===== config.mk =====
export PLATFORM = ihp-sg13g2
export DESIGN_NAME = pixel_stream_tx
export DESIGN_NICKNAME = d
export VERILOG_FILES = /design/src/rtl/pixel_stream_tx.sv
export SDC_FILE = /design/constraint.sdc
export NUM_CORES = 1
export LEC_CHECK = 0
export ABC_CLOCK_PERIOD_IN_PS = 3520
export BUFFER_PORTS_ARGS = -buffer_cell sg13g2_buf_2
export CAP_MARGIN = 20
export CORE_MARGIN = 20
export CORE_UTILIZATION = 45
export CTS_BUF_LIST = sg13g2_buf_2 sg13g2_buf_4 sg13g2_buf_8
export DETAILED_ROUTE_END_ITERATION = 8
export GPL_TIMING_DRIVEN = 1
export PLACE_DENSITY_LB_ADDON = 0.12
export SLEW_MARGIN = 25
export SYNTH_ARGS = -nofsm -noshare
export SYNTH_HDL_FRONTEND = slang
export SYNTH_SLANG_ARGS = --single-unit

===== constraint.sdc =====
create_clock -name Clk -period 3.52 [get_ports Clk]
set_input_delay 0.704 -clock Clk [delete_from_list [all_inputs] [get_ports Clk]]
set_output_delay 0.704 -clock Clk [all_outputs]
set_load 0.1 [all_outputs]

===== src/rtl/pixel_stream_tx.sv =====
// Frame-buffer reader driving a Frame/Line/Pixel stream; strobes and pixels trail the FSM by 3 cycles to cover the RAM read.
// Optional TESTPATTERN_EN adds PatternSel, which replaces RAM data with (col + row) and parks RdAddr at 0.
module pixel_stream_tx #(
  parameter int HBLANK = 2,
  parameter int VBLANK = 4,
  parameter int ADDR_W = 16
) (
  input  logic              Clk,
  input  logic              nReset,
  input  logic              Start,
  input  logic [7:0]        Width,
  input  logic [7:0]        Height,
  output logic [ADDR_W-1:0] RdAddr,
  input  logic [7:0]        RdData,
  output logic [7:0]        PixelOut,
  output logic              FrameOut,
  output logic              LineOut,
  output logic              Busy,
  output logic              Done
`ifdef TESTPATTERN_EN
  ,
  input  logic              PatternSel
`endif
);

  typedef enum logic [2:0] {
    stIdle,
    stFrame,
    stLine,
    stPixel,
    stHblank,
    stVblank,
    stDone
  } state_t;

  state_t state, nextState;

  logic [7:0]        widthLat, heightLat;
  logic [7:0]        col, row;
  logic [15:0]       blankCnt;
  logic [ADDR_W-1:0] rowBase;
  logic              accept, lastCol, lastBlankH, lastBlankV, lastRow;

  // Strobe pipeline: stage 1 lines up with RdAddr, stage 2 with RdData.
  logic frameD1, frameD2, lineD1, lineD2, pixD1, pixD2, doneD1;

`ifdef TESTPATTERN_EN
  logic       patLat;
  logic [7:0] patVal1, patVal2;
`endif

  // Busy still covers the two cycles Done trails the FSM, so no new frame can overlap the tail.
  assign accept     = (state == stIdle) && !Busy && Start && (Width != 8'd0) && (Height != 8'd0);
  assign lastCol    = (col == widthLat - 8'd1);
  assign lastRow    = (row == heightLat - 8'd1);
  assign lastBlankH = (blankCnt == 16'(HBLANK - 1));
  assign lastBlankV = (blankCnt == 16'(VBLANK - 1));

  always_ff @(posedge Clk or negedge nReset) begin
    if (!nReset) state <= stIdle;
    else         state <= nextState;
  end

  always_comb begin
    nextState = state;
    unique case (state)
      stIdle:   if (accept) nextState = stFrame;
      stFrame:  nextState = stLine;
      stLine:   nextState = stPixel;
      stPixel:  if (lastCol) nextState = stHblank;
      stHblank: if (lastBlankH) nextState = lastRow ? stVblank : stLine;
      stVblank: if (lastBlankV) nextState = stDone;
      stDone:   nextState = stIdle;
      default:  nextState = stIdle;
    endcase
  end

  always_ff @(posedge Clk or negedge nReset) begin
    if (!nReset) begin
      widthLat  <= 8'd0;
      heightLat <= 8'd0;
      col       <= 8'd0;
      row       <= 8'd0;
      blankCnt  <= 16'd0;
      rowBase   <= '0;
      RdAddr    <= '0;
    end else begin
      if (accept) begin
        widthLat  <= Width;
        heightLat <= Height;
      end
      blankCnt <= (nextState != state) ? 16'd0 : blankCnt + 16'd1;
      case (state)
        stFrame: begin
          row     <= 8'd0;
          rowBase <= '0;
        end
        stLine:  col <= 8'd0;
        stPixel: begin
          col <= col + 8'd1;
          if (lastCol) rowBase <= rowBase + ADDR_W'(widthLat);
        end
        stHblank: if (lastBlankH && !lastRow) row <= row + 8'd1;
        default: ;
      endcase
`ifdef TESTPATTERN_EN
      if (accept && PatternSel)
        RdAddr <= '0;
      else if (state == stPixel && !patLat)
        RdAddr <= rowBase + ADDR_W'(col);
`else
      if (state == stPixel)
        RdAddr <= rowBase + ADDR_W'(col);
`endif
    end
  end

`ifdef TESTPATTERN_EN
  always_ff @(posedge Clk or negedge nReset) begin
    if (!nReset) begin
      patLat  <= 1'b0;
      patVal1 <= 8'd0;
      patVal2 <= 8'd0;
    end else begin
      if (accept) patLat <= PatternSel;
      patVal1 <= col + row;
      patVal2 <= patVal1;
    end
  end
`endif

  always_ff @(posedge Clk or negedge nReset) begin
    if (!nReset) begin
      frameD1  <= 1'b0;
      frameD2  <= 1'b0;
      lineD1   <= 1'b0;
      lineD2   <= 1'b0;
      pixD1    <= 1'b0;
      pixD2    <= 1'b0;
      doneD1   <= 1'b0;
      FrameOut <= 1'b0;
      LineOut  <= 1'b0;
      PixelOut <= 8'h00;
      Done     <= 1'b0;
      Busy     <= 1'b0;
    end else begin
      frameD1  <= (state == stFrame);
      frameD2  <= frameD1;
      FrameOut <= frameD2;
      lineD1   <= (state == stLine);
      lineD2   <= lineD1;
      LineOut  <= lineD2;
      pixD1    <= (state == stPixel);
      pixD2    <= pixD1;
`ifdef TESTPATTERN_EN
      PixelOut <= pixD2 ? (patLat ? patVal2 : RdData) : 8'h00;
`else
      PixelOut <= pixD2 ? RdData : 8'h00;
`endif
      doneD1   <= (state == stDone);
      Done     <= doneD1;
      if (accept)    Busy <= 1'b1;
      else if (Done) Busy <= 1'b0;
    end
  end

endmodule


=== Word level (Yosys, flattened, before mapping) ===
Index checks and enable logic that the tools add are counted.

* Bits in registers: 102
* Bits of input ports: 27

* $add $sub $neg: 7
* Mux-type cells: 15
* Reductions and logical operators: 16
* Equal/unequal tests: 13

{| class="wikitable"
|+ Operators by type and width
! kind !! count
|-
| adder 16 x 8 -> 16 bit || 2
|-
| 2-to-1 mux 16 bit || 2
|-
| case mux 16 bit (2 select lines) || 1
|-
| case mux 8 bit (2 select lines) || 2
|-
| case mux 3 bit (6 select lines) || 1
|-
| adder 16 x 1 -> 16 bit, second input constant || 1
|-
| adder 8 x 1 -> 8 bit, second input constant || 2
|-
| == test 16 x 1 -> 1 bit, second input constant || 1
|-
| == test 16 x 2 -> 1 bit, second input constant || 1
|-
| == test 8 bit || 2
|-
| 2-to-1 mux 8 bit || 2
|-
| nonzero test 8 bit || 2
|-
| subtractor 8 x 1 -> 8 bit, second input constant || 2
|-
| 2-to-1 mux 3 bit || 5
|-
| == test 3 bit, second input constant || 3
|-
| nonzero test 2 bit || 4
|-
| == test 3 x 2 -> 1 bit, second input constant || 2
|-
| logical AND 1 bit || 5
|-
| inequality test 2 bit, second input constant || 2
|-
| AND reduction 2 bit || 2
|-
| == test 3 x 1 -> 1 bit, second input constant || 1
|-
| logical NOT 3 bit || 1
|-
| inequality test 3 bit || 1
|-
| logical NOT 1 bit || 2
|-
| 2-to-1 mux 1 bit || 2
|}

=== Depth between registers and ports, before layout ===
Gate-level depths: netlist of run 1.

* Depth after elaboration: 9
* Mapped depth: 12

=== Worst setup path before layout of run 1 ===
Ideal clock, no wire load.

* Path kind: input to register
* From: in Width[2]
* To: reg blankCnt[10]
* Slack: 1.794 ns
* Stages on the path: 8
* Data required time: 3.396 ns
* Arrival: 1.602 ns
* Cell sequence: nor4_1 nand2_1 nand4_1 buf_1 nand3_1 buf_1 buf_1 a21oi_1

* Longest elaborated chain between the ends: 7

{| class="wikitable"
|+ Ends and longest elaborated chain
! element !! line !! text
|-
| start: declaration || 11 || <nowiki>input logic [7:0] Width,</nowiki>
|-
| nonzero test 8 bit || 53 || <nowiki>assign accept = (state == stIdle) && !Busy && Start && (Width != 8'd0) && (Height != 8'd0);</nowiki>
|-
| logical AND 1 bit (2 in series) || 53 ||
|-
| 2-to-1 mux 3 bit || 67 || <nowiki>stIdle: if (accept) nextState = stFrame;</nowiki>
|-
| case mux 3 bit (6 select lines) || 66 || <nowiki>unique case (state)</nowiki>
|-
| inequality test 3 bit || 92 || <nowiki>blankCnt <= (nextState != state) ? 16'd0 : blankCnt + 16'd1;</nowiki>
|-
| 2-to-1 mux 16 bit || 92 ||
|-
| end signal: assignment || 92 ||
|-
| end: declaration || 40 || <nowiki>logic [15:0] blankCnt;</nowiki>
|}

Every way passes these cells.
A chain may end at the register's enable or synchronous reset.

=== Final worst setup path of run 1 ===
* From: reg widthLat[2]
* To: reg blankCnt[12]

* Longest elaborated chain between the ends: 6

{| class="wikitable"
|+ Ends and longest elaborated chain
! element !! line !! text
|-
| start: declaration || 38 || <nowiki>logic [7:0] widthLat, heightLat;</nowiki>
|-
| start signal: assignment || 89 || <nowiki>widthLat <= Width;</nowiki>
|-
| subtractor 8 x 1 -> 8 bit || 54 || <nowiki>assign lastCol = (col == widthLat - 8'd1);</nowiki>
|-
| == test 8 bit || 54 ||
|-
| 2-to-1 mux 3 bit || 70 || <nowiki>stPixel: if (lastCol) nextState = stHblank;</nowiki>
|-
| case mux 3 bit (6 select lines) || 66 ||
|-
| inequality test 3 bit || 92 ||
|-
| 2-to-1 mux 16 bit || 92 ||
|}

Every way passes these cells.

==> metrics.md, run 1 <==
| Metric | Value |
|---|---|
| Setup WS pre-CTS | around 1.4 ns |
| Final worst setup slack | 1.44 ns |
| Port bufs | 54 |
| Overall Power | about 2300 uW |
| Inserted Diodes | 0 |
| Post-synthesis net count | 695 |
| DR vias | a little under 5k |
| # IOs | 55 |
| H-tree levels | 4 |
| Area share of and/or/nand/nor cells after synthesis | a little over a fifth |
| Yosys Warn Count | 1 |
| Row count | 40 |
| RePlAce Congestion | ~0.53 |
| Largest family of logic cells by synthesized area | simple AND/OR/NAND/NOR gates |
| Hold buffer count at cts | 0 |
| Root Driver | buf_8 |
| Startpoint Class | flop |
| Reg-to-Reg End | blankCnt[12] |
| F_max | 480 MHz |
| Launch point of the worst reg-to-reg path | widthLat[2] |
| Area of the core | about 23000 sq um |
| Area Overhead vs Synth | 6.23% |
| CTS buffer count | 17 |
| Slew HR | 81.4% |
| Total wire length | 19000 microns |
| Crit-path leading delay family | compound AO/OA/AOI/OAI gates |
| Chip Height | roughly 200 microns |
| Slowest cell on crit path | a221oi_1 |
| Worst-Skew Late Latency | 0.24 ns |
| DRT iter0 DRCs | 177 |
| Critical Path RT | 3.63 ns |
| Worst Setup SP | widthLat[2] |
| WP depth | 9 |
| Multiplexer area fraction after synthesis | 4.41% |
| Overflow after GRT | 0 |
| Complex-gate fraction of the synthesized area | 12.8% |
| Setup TNS | 0 ns |
| HP Class | flop to flop |
| First-pass GRT wire length | 31300 microns |
| Crit path to | blankCnt[12] |
| Post-Synthesis Cells | approximately 670 |
| Initial antenna violation count | 0 |
| Maximum VDD drop | between 2 and 2.5 mV |
| DR vias/cell | around 6.5 |
| Detail Route Antenna Nets | 0 |
| Max clock buf depth | 2 |
| Number of remaining DRC errors | 0 |
| DRT Pass-1 Iters | 4 |
| Starting Density | 46.3% |
| Status | complete, but fails checks |
| Mean Syn Cell Area | 16.2 sq um |
| DIE AREA | about 38000 sq um |
| Final setup fails | 0 |
| CTS tree | built |
| Crit. End Element | flop |
| Worst-path clk slew | 0.04 ns |
| Metal3 Track Usage GR | 10.8% |
| Largest net degree at the start of global routing | 17 |
| Fin nets | 761 |
| Setup CP Type | flop to flop |
| Xor and xnor fraction of the mapped netlist area | 7.12% |
| N_taps | 0 |
| CTS resizes | 0 |
| Dominant synthesized flop cell | dfrbpq_1 |
| Routed len/inst | about 26 microns |
| Vias in the first global route | just under 5k |
| Metal4 global-route usage | less than 1% |
| Sequential area share after synthesis | 46.2% |
| Commonest non-fill, non-tap cell in the layout | dfrbpq_1 |
| Buffers & Inverters on Critical Path | 2 |
| Die Width | 195 microns |
| Max-slew violations | 0 |
| Cell variety after synth | 37 |
| Lkg Pwr | 0.797 uW |
| Clock skew | 0.00544 ns |
| Metal2 usage | roughly 18% |
| Area after DPL | 11000 sq um |
| Detail Placement HPWL | 15000 microns |
| Design area | about 11000 sq um |
| #FFs+latches synth | 102 |
| R2R cell count | 9 |
| Worst Path Arrival | ~2.2 ns |
| GRT Total Usage | between 6 and 7% |
| Busiest layer in global routing | Metal2 |
| R2r setup slk | 1.44 ns |
| Mapped Area | 10800 sq um |
| Crit path time final | 2.08 ns |
| Fin. Hold Viols | 0 |
| # Max-Cap Violations | 0 |
| RSZ-0062 raised after global routing | false |
| Failing checks | max-fanout violations |
| Crit-path cells | or3_1, xor2_1, nand3_1, a221oi_1, a21oi_1, o21ai_1, buf_1, buf_1, a21oi_1 |
| P per Cell Area | 196 nW/um^2 |
| Most frequent cells in the layout | dfrbpq_1 (102), nand2_1 (57), buf_2 (54) |
| CP peak stage delay | 0.37 ns |
| Max-fanout violation count | 1 |
| Clock Sinks | 102 |
| Setup bufs post-CTS | 0 |
| Share of cells above drive strength 1 | 11.6% |
| Worst slew pin tran | 0.467 ns |
| Period utilization | 59.2% |
| Critical-path maximum fanout | 8 |
per-stage QoR:
step,utilization (%),cells,hold WS [ns]
6_report,49.1,742,0.195
4_1_cts,49.1,742,0.196
5_1_grt,49.1,742,0.199
3_3_place_gp,47.2,715,0.186
3_5_place_dp,47.2,715,0.186
2_1_floorplan,-,668,0.184
power by group:
group          internal (uW)  switching (uW)
Combinational           14.2            37.0
Sequential              1540           0.611
Clock                    361             297
per-layer routing:
metal	up-vias	wire, microns	part of all wire [%]
Metal5	-	0	0
Metal4	0	425	2.2
Metal3	74	8260	43
Metal2	2248	10300	54
Metal1	2509	-	-
flip-flops by register name, indices dropped and copies added, names as in the netlist, 8 cells and up:
name / flops
RdAddr: 16
blankCnt: 16
rowBase: 16
PixelOut: 8
col: 8
heightLat: 8
row: 8
widthLat: 8
cells in the mapped netlist (all sizes together) (10+ instances only):
cell    count  area share (%)
buf        58             5.9
a21o       17             2.0
nor2       38             2.6
xor2       24             3.2
a21oi      54             4.7
nor4       13             1.4
nand4      17             1.7
nand3      36             3.0
o21ai      53             4.4
nor3       13             1.2
inv        32             1.6
and2       21             1.8
or2        12             1.0
nor2b      12             1.0
mux2       26             4.4
dfrbpq    102              46
nand2b     10            0.84
nand2      59             4.0
xnor2      29             3.9
a22oi      10             1.0
how the worst min path moves through the flow:
stage	start	end	slack, ns	depth (start not counted)
after floorplan	doneD1	Done	0.18	0
after global placement	frameD1	frameD2	0.19	0
after detailed placement	lineD1	lineD2	0.19	0
after CTS	frameD1	frameD2	0.20	0
after global routing	lineD2	LineOut	0.20	0
final	frameD1	frameD2	0.19	0
cell type report:
class                      count  area [sq um]
inverter                      32           174
sequential                   102          5000
clock buffer                  17           401
timing repair buffer         105           860
fill                        1363         11900
multi-input combinational    476          5000
clock inverter                10          54.4
cell families (layout without fill, tap and decap cells):
family | Yosys count | after routing
compound gates | 139 | 139
xor+xnor | 53 | 53
buf+inv | 90 | 164
flops | 102 | 102
mux | 26 | 26
simple gates | 258 | 258
Note: power is estimated with default switching activity, not from simulation.
==> run 2, diff against run 1 <==
--- a/config.mk
+++ b/config.mk
@@ -5,7 +5,7 @@
 export SDC_FILE = /design/constraint.sdc
 export NUM_CORES = 1
 export LEC_CHECK = 0
-export ABC_CLOCK_PERIOD_IN_PS = 3520
+export ABC_CLOCK_PERIOD_IN_PS = 1700
 export BUFFER_PORTS_ARGS = -buffer_cell sg13g2_buf_2
 export CAP_MARGIN = 20
 export CORE_MARGIN = 20
==> constraint.sdc (replaced) <==
create_clock -name Clk -period 1.7 [get_ports Clk]
set_input_delay 0.34 -clock Clk [delete_from_list [all_inputs] [get_ports Clk]]
set_output_delay 0.34 -clock Clk [all_outputs]
set_load 0.1 [all_outputs]
==> metrics.md, run 2 (synthesized netlist as in run 1, its figures left out) <==
| Metric | Value |
|---|---|
| Status | complete, but fails checks |
| Failing checks | max-fanout violations |
| CTS tree | built |
| Max-slew violations | 0 (unchanged) |
| Overflow after GRT | 0 (unchanged) |
| Clock Sinks | 102 (unchanged) |
| Share of cells above drive strength 1 | 13.8% (+2.2 points) |
| H-tree levels | 4 (unchanged) |
| CTS buffer count | 17 (unchanged) |
| Root Driver | buf_8 |
| Largest regs | RdAddr x16, blankCnt x16, rowBase x16 |
| Row count | 40 (unchanged) |
| Number of remaining DRC errors | 0 (unchanged) |
| Initial antenna violation count | 0 (unchanged) |
| Largest net degree at the start of global routing | 17 (unchanged) |
| Max clock buf depth | 2 (unchanged) |
| DR vias | 4821 (-0.21%) |
| Startpoint Class | flop |
| Final setup fails | 0 (unchanged) |
| Area Overhead vs Synth | 8.73% |
| Vias in the first global route | 4959 (+0.38%) |
| DIE AREA | 38000 sq um (unchanged) |
| Final core utilization | 50.3% (+1.2 points) |
| P per Cell Area | 395 nW/um^2 (+100%) |
| Worst slew pin tran | 0.317 ns (-0.150 ns) |
| Routed len/inst | 25.1 microns (-2.1%) |
| Crit-path leading delay family | simple AND/OR/NAND/NOR gates |
| Detail Route Antenna Nets | 0 (unchanged) |
| Detail Placement HPWL | 15300 microns (+2.3%) |
| Worst-Skew Late Latency | 0.24 ns (about the same) |
| DR vias/cell | 6.26 (-3.8%) |
| Max-fanout violation count | 1 (unchanged) |
| Fin nets | 789 (+3.7%) |
| Inserted Diodes | 0 (unchanged) |
| Most frequent cells in the layout | dfrbpq_1 (101), buf_2 (67), buf_1 (63) |
| HP Class | flop to flop |
| Setup CP Type | flop to flop |
| Die Width | 195 microns (unchanged) |
| Overall Power | 4640 uW (+110%) |
| Hold buffer count at cts | 0 (unchanged) |
| Chip Height | 195 microns (unchanged) |
| Crit path time final | 1.61 ns (-0.473 ns) |
| Buffers & Inverters on Critical Path | 2 (unchanged) |
| # Max-Cap Violations | 0 (unchanged) |
| Period utilization | 94.7% (+36 points) |
| Setup WS pre-CTS | 0.0416 ns (-1.33 ns) |
| Worst-path clk slew | 0.03 ns (about the same) |
| Fin. Hold Viols | 0 (unchanged) |
| Final worst setup slack | 0.0897 ns (-1.35 ns) |
| Crit. End Element | flop |
| Total wire length | 19300 microns (+1.6%) |
| Starting Density | 46.3% (unchanged) |
| Clock skew | 0.00995 ns (+0.00451 ns) |
| # IOs | 55 (unchanged) |
| Design area | 11800 sq um (+2.4%) |
| Lkg Pwr | 0.780 uW (-2.1%) |
| RePlAce Congestion | 0.530 (+0.25%) |
| Critical-path maximum fanout | 8 (unchanged) |
| Slowest cell on crit path | or3_2 |
| CP peak stage delay | 0.23 ns (-0.14 ns) |
| First-pass GRT wire length | 31700 microns (+1.2%) |
| Commonest non-fill, non-tap cell in the layout | dfrbpq_1 |
| GRT Total Usage | 7.05% (+0.14 points) |
| R2r setup slk | 0.09 ns (-1.35 ns) |
| Area of the core | 23400 sq um (unchanged) |
| F_max | 621 MHz (+29%) |
| Worst Path Arrival | 1.72 ns (-0.47 ns) |
| N_taps | 0 (unchanged) |
| DRT Pass-1 Iters | 4 (unchanged) |
| Port bufs | 54 (unchanged) |
| Area after DPL | 11300 sq um (+2.0%) |
| Critical Path RT | 1.81 ns (-1.82 ns) |
| Maximum VDD drop | 5.42 mV (+150%) |
| Slew HR | 87.4% (+6.0 points) |
| DRT iter0 DRCs | 211 (+19%) |
| Crit-path cells | or3_2, buf_1, nor4_1, a21oi_1, a21oi_1, a21o_2, buf_1, nor2_1, or3_1 |
==> run 2: changes by cell type in the layout (fill, tap and decap cells not counted), sizes merged <==
cell / delta
buf: +28
==> run 2: area by class of cell <==
cell class,instances,area [sq um]
fill,1376,11600
multi-input combinational,476,5010
sequential,102,5000
timing repair buffer,133,1120
clock buffer,17,401
inverter,32,174
clock inverter,10,54.4
==> run 2: report_power, final <==
part           internal (uW)  switching, uW
sequential              3190           1.44
combinational           33.1           77.3
clock                    747            596
==> run 2: per-stage QoR <==
step           hold WS, ns  cells  setup TNS, ns
2_1_floorplan        0.184    668              0
3_3_place_gp         0.187    740              0
3_5_place_dp         0.184    740              0
4_1_cts              0.192    767              0
5_1_grt              0.190    770       -0.00754
6_report             0.191    770              0
==> run 2: timing repair <==
action / 4_1_cts / 5_1_grt
gates resized for setup: 0 / 9
setup buffers: 0 / 3
setup endpoints to repair: 0 / 32
==> run 2: path summary, 6_finish.rpt <==
path	to	start	cells past startpoint
setup / recovery	rowBase[6]	widthLat[2]	9
hold / removal	pixD2	pixD1	0
setup reg to reg	rowBase[6]	widthLat[2]	9
hold reg to reg	pixD2	pixD1	0
max in group asynchronous	blankCnt[2]	nReset	3
min in group asynchronous	heightLat[1]	nReset	1
==> run 2: metal layers <==
metal | global-route usage, % | routed length (microns) | share of wire, %
Metal5 | 0 | 0 | 0
Metal4 | 0 | 653 | 3.4
Metal3 | 11.6 | 8790 | 46
Metal2 | 17.2 | 9860 | 51
==> run 3, diff against run 2 <==
--- a/config.mk
+++ b/config.mk
@@ -5,10 +5,10 @@
 export SDC_FILE = /design/constraint.sdc
 export NUM_CORES = 1
 export LEC_CHECK = 0
-export ABC_CLOCK_PERIOD_IN_PS = 1700
+export ABC_CLOCK_PERIOD_IN_PS = 1730
 export BUFFER_PORTS_ARGS = -buffer_cell sg13g2_buf_2
 export CAP_MARGIN = 20
-export CORE_MARGIN = 20
+export CORE_MARGIN = 25
 export CORE_UTILIZATION = 45
 export CTS_BUF_LIST = sg13g2_buf_2 sg13g2_buf_4 sg13g2_buf_8
 export DETAILED_ROUTE_END_ITERATION = 8
==> constraint.sdc (replaced) <==
create_clock -name Clk -period 1.73 [get_ports Clk]
set_input_delay 0.346 -clock Clk [delete_from_list [all_inputs] [get_ports Clk]]
set_output_delay 0.346 -clock Clk [all_outputs]
set_load 0.1 [all_outputs]
==> metrics.md, run 3 (synthesized netlist as in run 1, its figures left out) <==
| Metric | Value |
|---|---|
| Status | complete, but fails checks |
| Failing checks | max-fanout violations |
| Maximum VDD drop | 6.13 mV (+13%) |
| Area Overhead vs Synth | 8.73% (unchanged) |
| Critical Path RT | 1.85 ns (+0.04 ns) |
| Lkg Pwr | 0.779 uW (-0.15%) |
| Max-fanout violation count | 1 (unchanged) |
| Number of remaining DRC errors | 0 (unchanged) |
| Slew HR | 83.5% (-3.9 points) |
| Setup CP Type | flop to flop |
| Starting Density | 46.3% (unchanged) |
| Hold buffer count at cts | 0 (unchanged) |
| Wl on Metal2 | 10600 microns (+7.3%) |
| Port bufs | 54 (unchanged) |
| DR vias | 4852 (+0.64%) |
| RePlAce Congestion | 0.541 (+2.0%) |
| Root Driver | buf_8 |
| Worst-path clk slew | 0.03 ns (about the same) |
| Detail Placement HPWL | 15800 microns (+3.1%) |
| WHS | 0.193 ns (+0.00162 ns) |
| Metal3 wire length | 8810 microns (+0.22%) |
| Reg-to-Reg End | rowBase[8] |
| R2R cell count | 9 (unchanged) |
| Largest net degree at the start of global routing | 17 (unchanged) |
| Most frequent cells in the layout | dfrbpq_1 (100), buf_2 (64), buf_1 (62) |
| Clock Sinks | 102 (unchanged) |
| DRT iter0 DRCs | 324 (+54%) |
| P per Cell Area | 388 nW/um^2 (-1.7%) |
| DIE AREA | 42000 sq um (+11%) |
| H-tree levels | 4 (unchanged) |
| F_max | 618 MHz (-0.43%) |
| Die Width | 205 microns (+5.1%) |
| Clock skew | 0.00455 ns (-0.00540 ns) |
| Routed len/inst | 26.0 microns (+3.7%) |
| Commonest non-fill, non-tap cell in the layout | dfrbpq_1 |
| Fin nets | 786 (-0.38%) |
| Area of the core | 23400 sq um (unchanged) |
| First-pass GRT wire length | 31700 microns (about the same) |
| Worst-Skew Late Latency | 0.24 ns (about the same) |
| Row count | 40 (unchanged) |
| # IOs | 55 (unchanged) |
| Total wire length | 19900 microns (+3.3%) |
| Hold Path Depth | 0 (unchanged) |
| GRT Total Usage | 6.49% (-0.56 points) |
| Inserted Diodes | 0 (unchanged) |
| Fin. Hold Viols | 0 (unchanged) |
| Final setup fails | 0 (unchanged) |
| Chip Height | 205 microns (+5.1%) |
| Worst Hold Endpoint | FrameOut |
| Launch point of the worst reg-to-reg path | rowBase[0] |
| Final worst setup slack | 0.113 ns (+0.0231 ns) |
| Max-slew violations | 0 (unchanged) |
| N_taps | 0 (unchanged) |
| Vias in the first global route | 4953 (-0.12%) |
| RSZ-0062 raised after global routing | false |
| Max clock buf depth | 2 (unchanged) |
| HP Class | flop to flop |
| R2r setup slk | 0.11 ns (+0.02 ns) |
| Initial antenna violation count | 0 (unchanged) |
| Crit. End Element | flop |
| Largest regs | RdAddr x16, blankCnt x16, rowBase x16 |
| Detail Route Antenna Nets | 0 (unchanged) |
| Critical-path maximum fanout | 7 (-1) |
| Overflow after GRT | 0 (unchanged) |
| Top layer in use | Metal5 |
| Setup WS pre-CTS | -0.0395 ns (-0.0811 ns) |
| CTS buffer count | 17 (unchanged) |
| Period utilization | 93.5% (-1.2 points) |
| Startpoint Class | flop |
| Share of cells above drive strength 1 | 13.7% (-0.077 points) |
| DRT Pass-1 Iters | 4 (unchanged) |
| Hold path startpoint | frameD2 |
| # Max-Cap Violations | 0 (unchanged) |
| WL Metal4 | 478 microns (-27%) |
| Worst Path Arrival | 1.74 ns (+0.02 ns) |
| Crit path time final | 1.62 ns (+0.00692 ns) |
| Worst slew pin tran | 0.414 ns (+0.0973 ns) |
| DR vias/cell | 6.33 (+1.0%) |
| Final core utilization | 50.3% (unchanged) |
| CTS tree | built |
## run 3: worst max path at each step
stage                             from      endpoint  slack [ns]  cells after the start
after floorplan           heightLat[1]        row[7]        0.23                      9
after global placement        Width[2]  heightLat[1]       0.002                      8
after detailed placement      Width[2]  heightLat[1]       -0.04                      8
after CTS                  widthLat[1]    rowBase[0]        0.05                      9
after global routing       widthLat[1]    rowBase[5]       0.008                      9
final                       rowBase[0]    rowBase[8]        0.11                      9
## run 3: timing repair
action	in CTS	in global routing
setup buffers	0	1
endpoints found under the setup margin	0	31
gates resized for setup	0	10
## run 3: report_power, final
part,switching (uW),internal [uW],total (uW)
Sequential,1.41,3130,3140
Combinational,76.6,30.8,107
Clock,587,734,1320
## run 3: worst max-delay path, cell delays in order, from the launching register on
cell	delay, ns
dfrbpq_1	0.22
and2_1	0.13
a221oi_1	0.27
a21o_1	0.23
a21o_1	0.14
a22oi_1	0.10
buf_8	0.11
buf_1	0.09
o21ai_1	0.10
a21o_1	0.12
## run 3: cell type report
class | instances | area [sq um]
fill | 1379 | 11600
timing repair buffer | 130 | 1120
clock buffer | 17 | 401
clock inverter | 10 | 54.4
inverter | 32 | 174
sequential | 102 | 5000
multi-input combinational | 476 | 5010
## run 3: metrics by stage
step	TNS (ns)	instance area, sq um	instances	total power, uW
after detailed placement	-0.179	11300	739	3280
after CTS	0	11700	766	4620
after floorplan	0	10800	668	3200
final	0	11800	767	4560
after global routing	0	11800	767	4700
after global placement	0	11300	739	3270
## run 3: routing by layer
layer   GRT usage, %  up-vias
Metal1             -     2571
Metal2          16.2     2199
Metal3          10.4       77
Metal4             0        5
Metal5             0        -
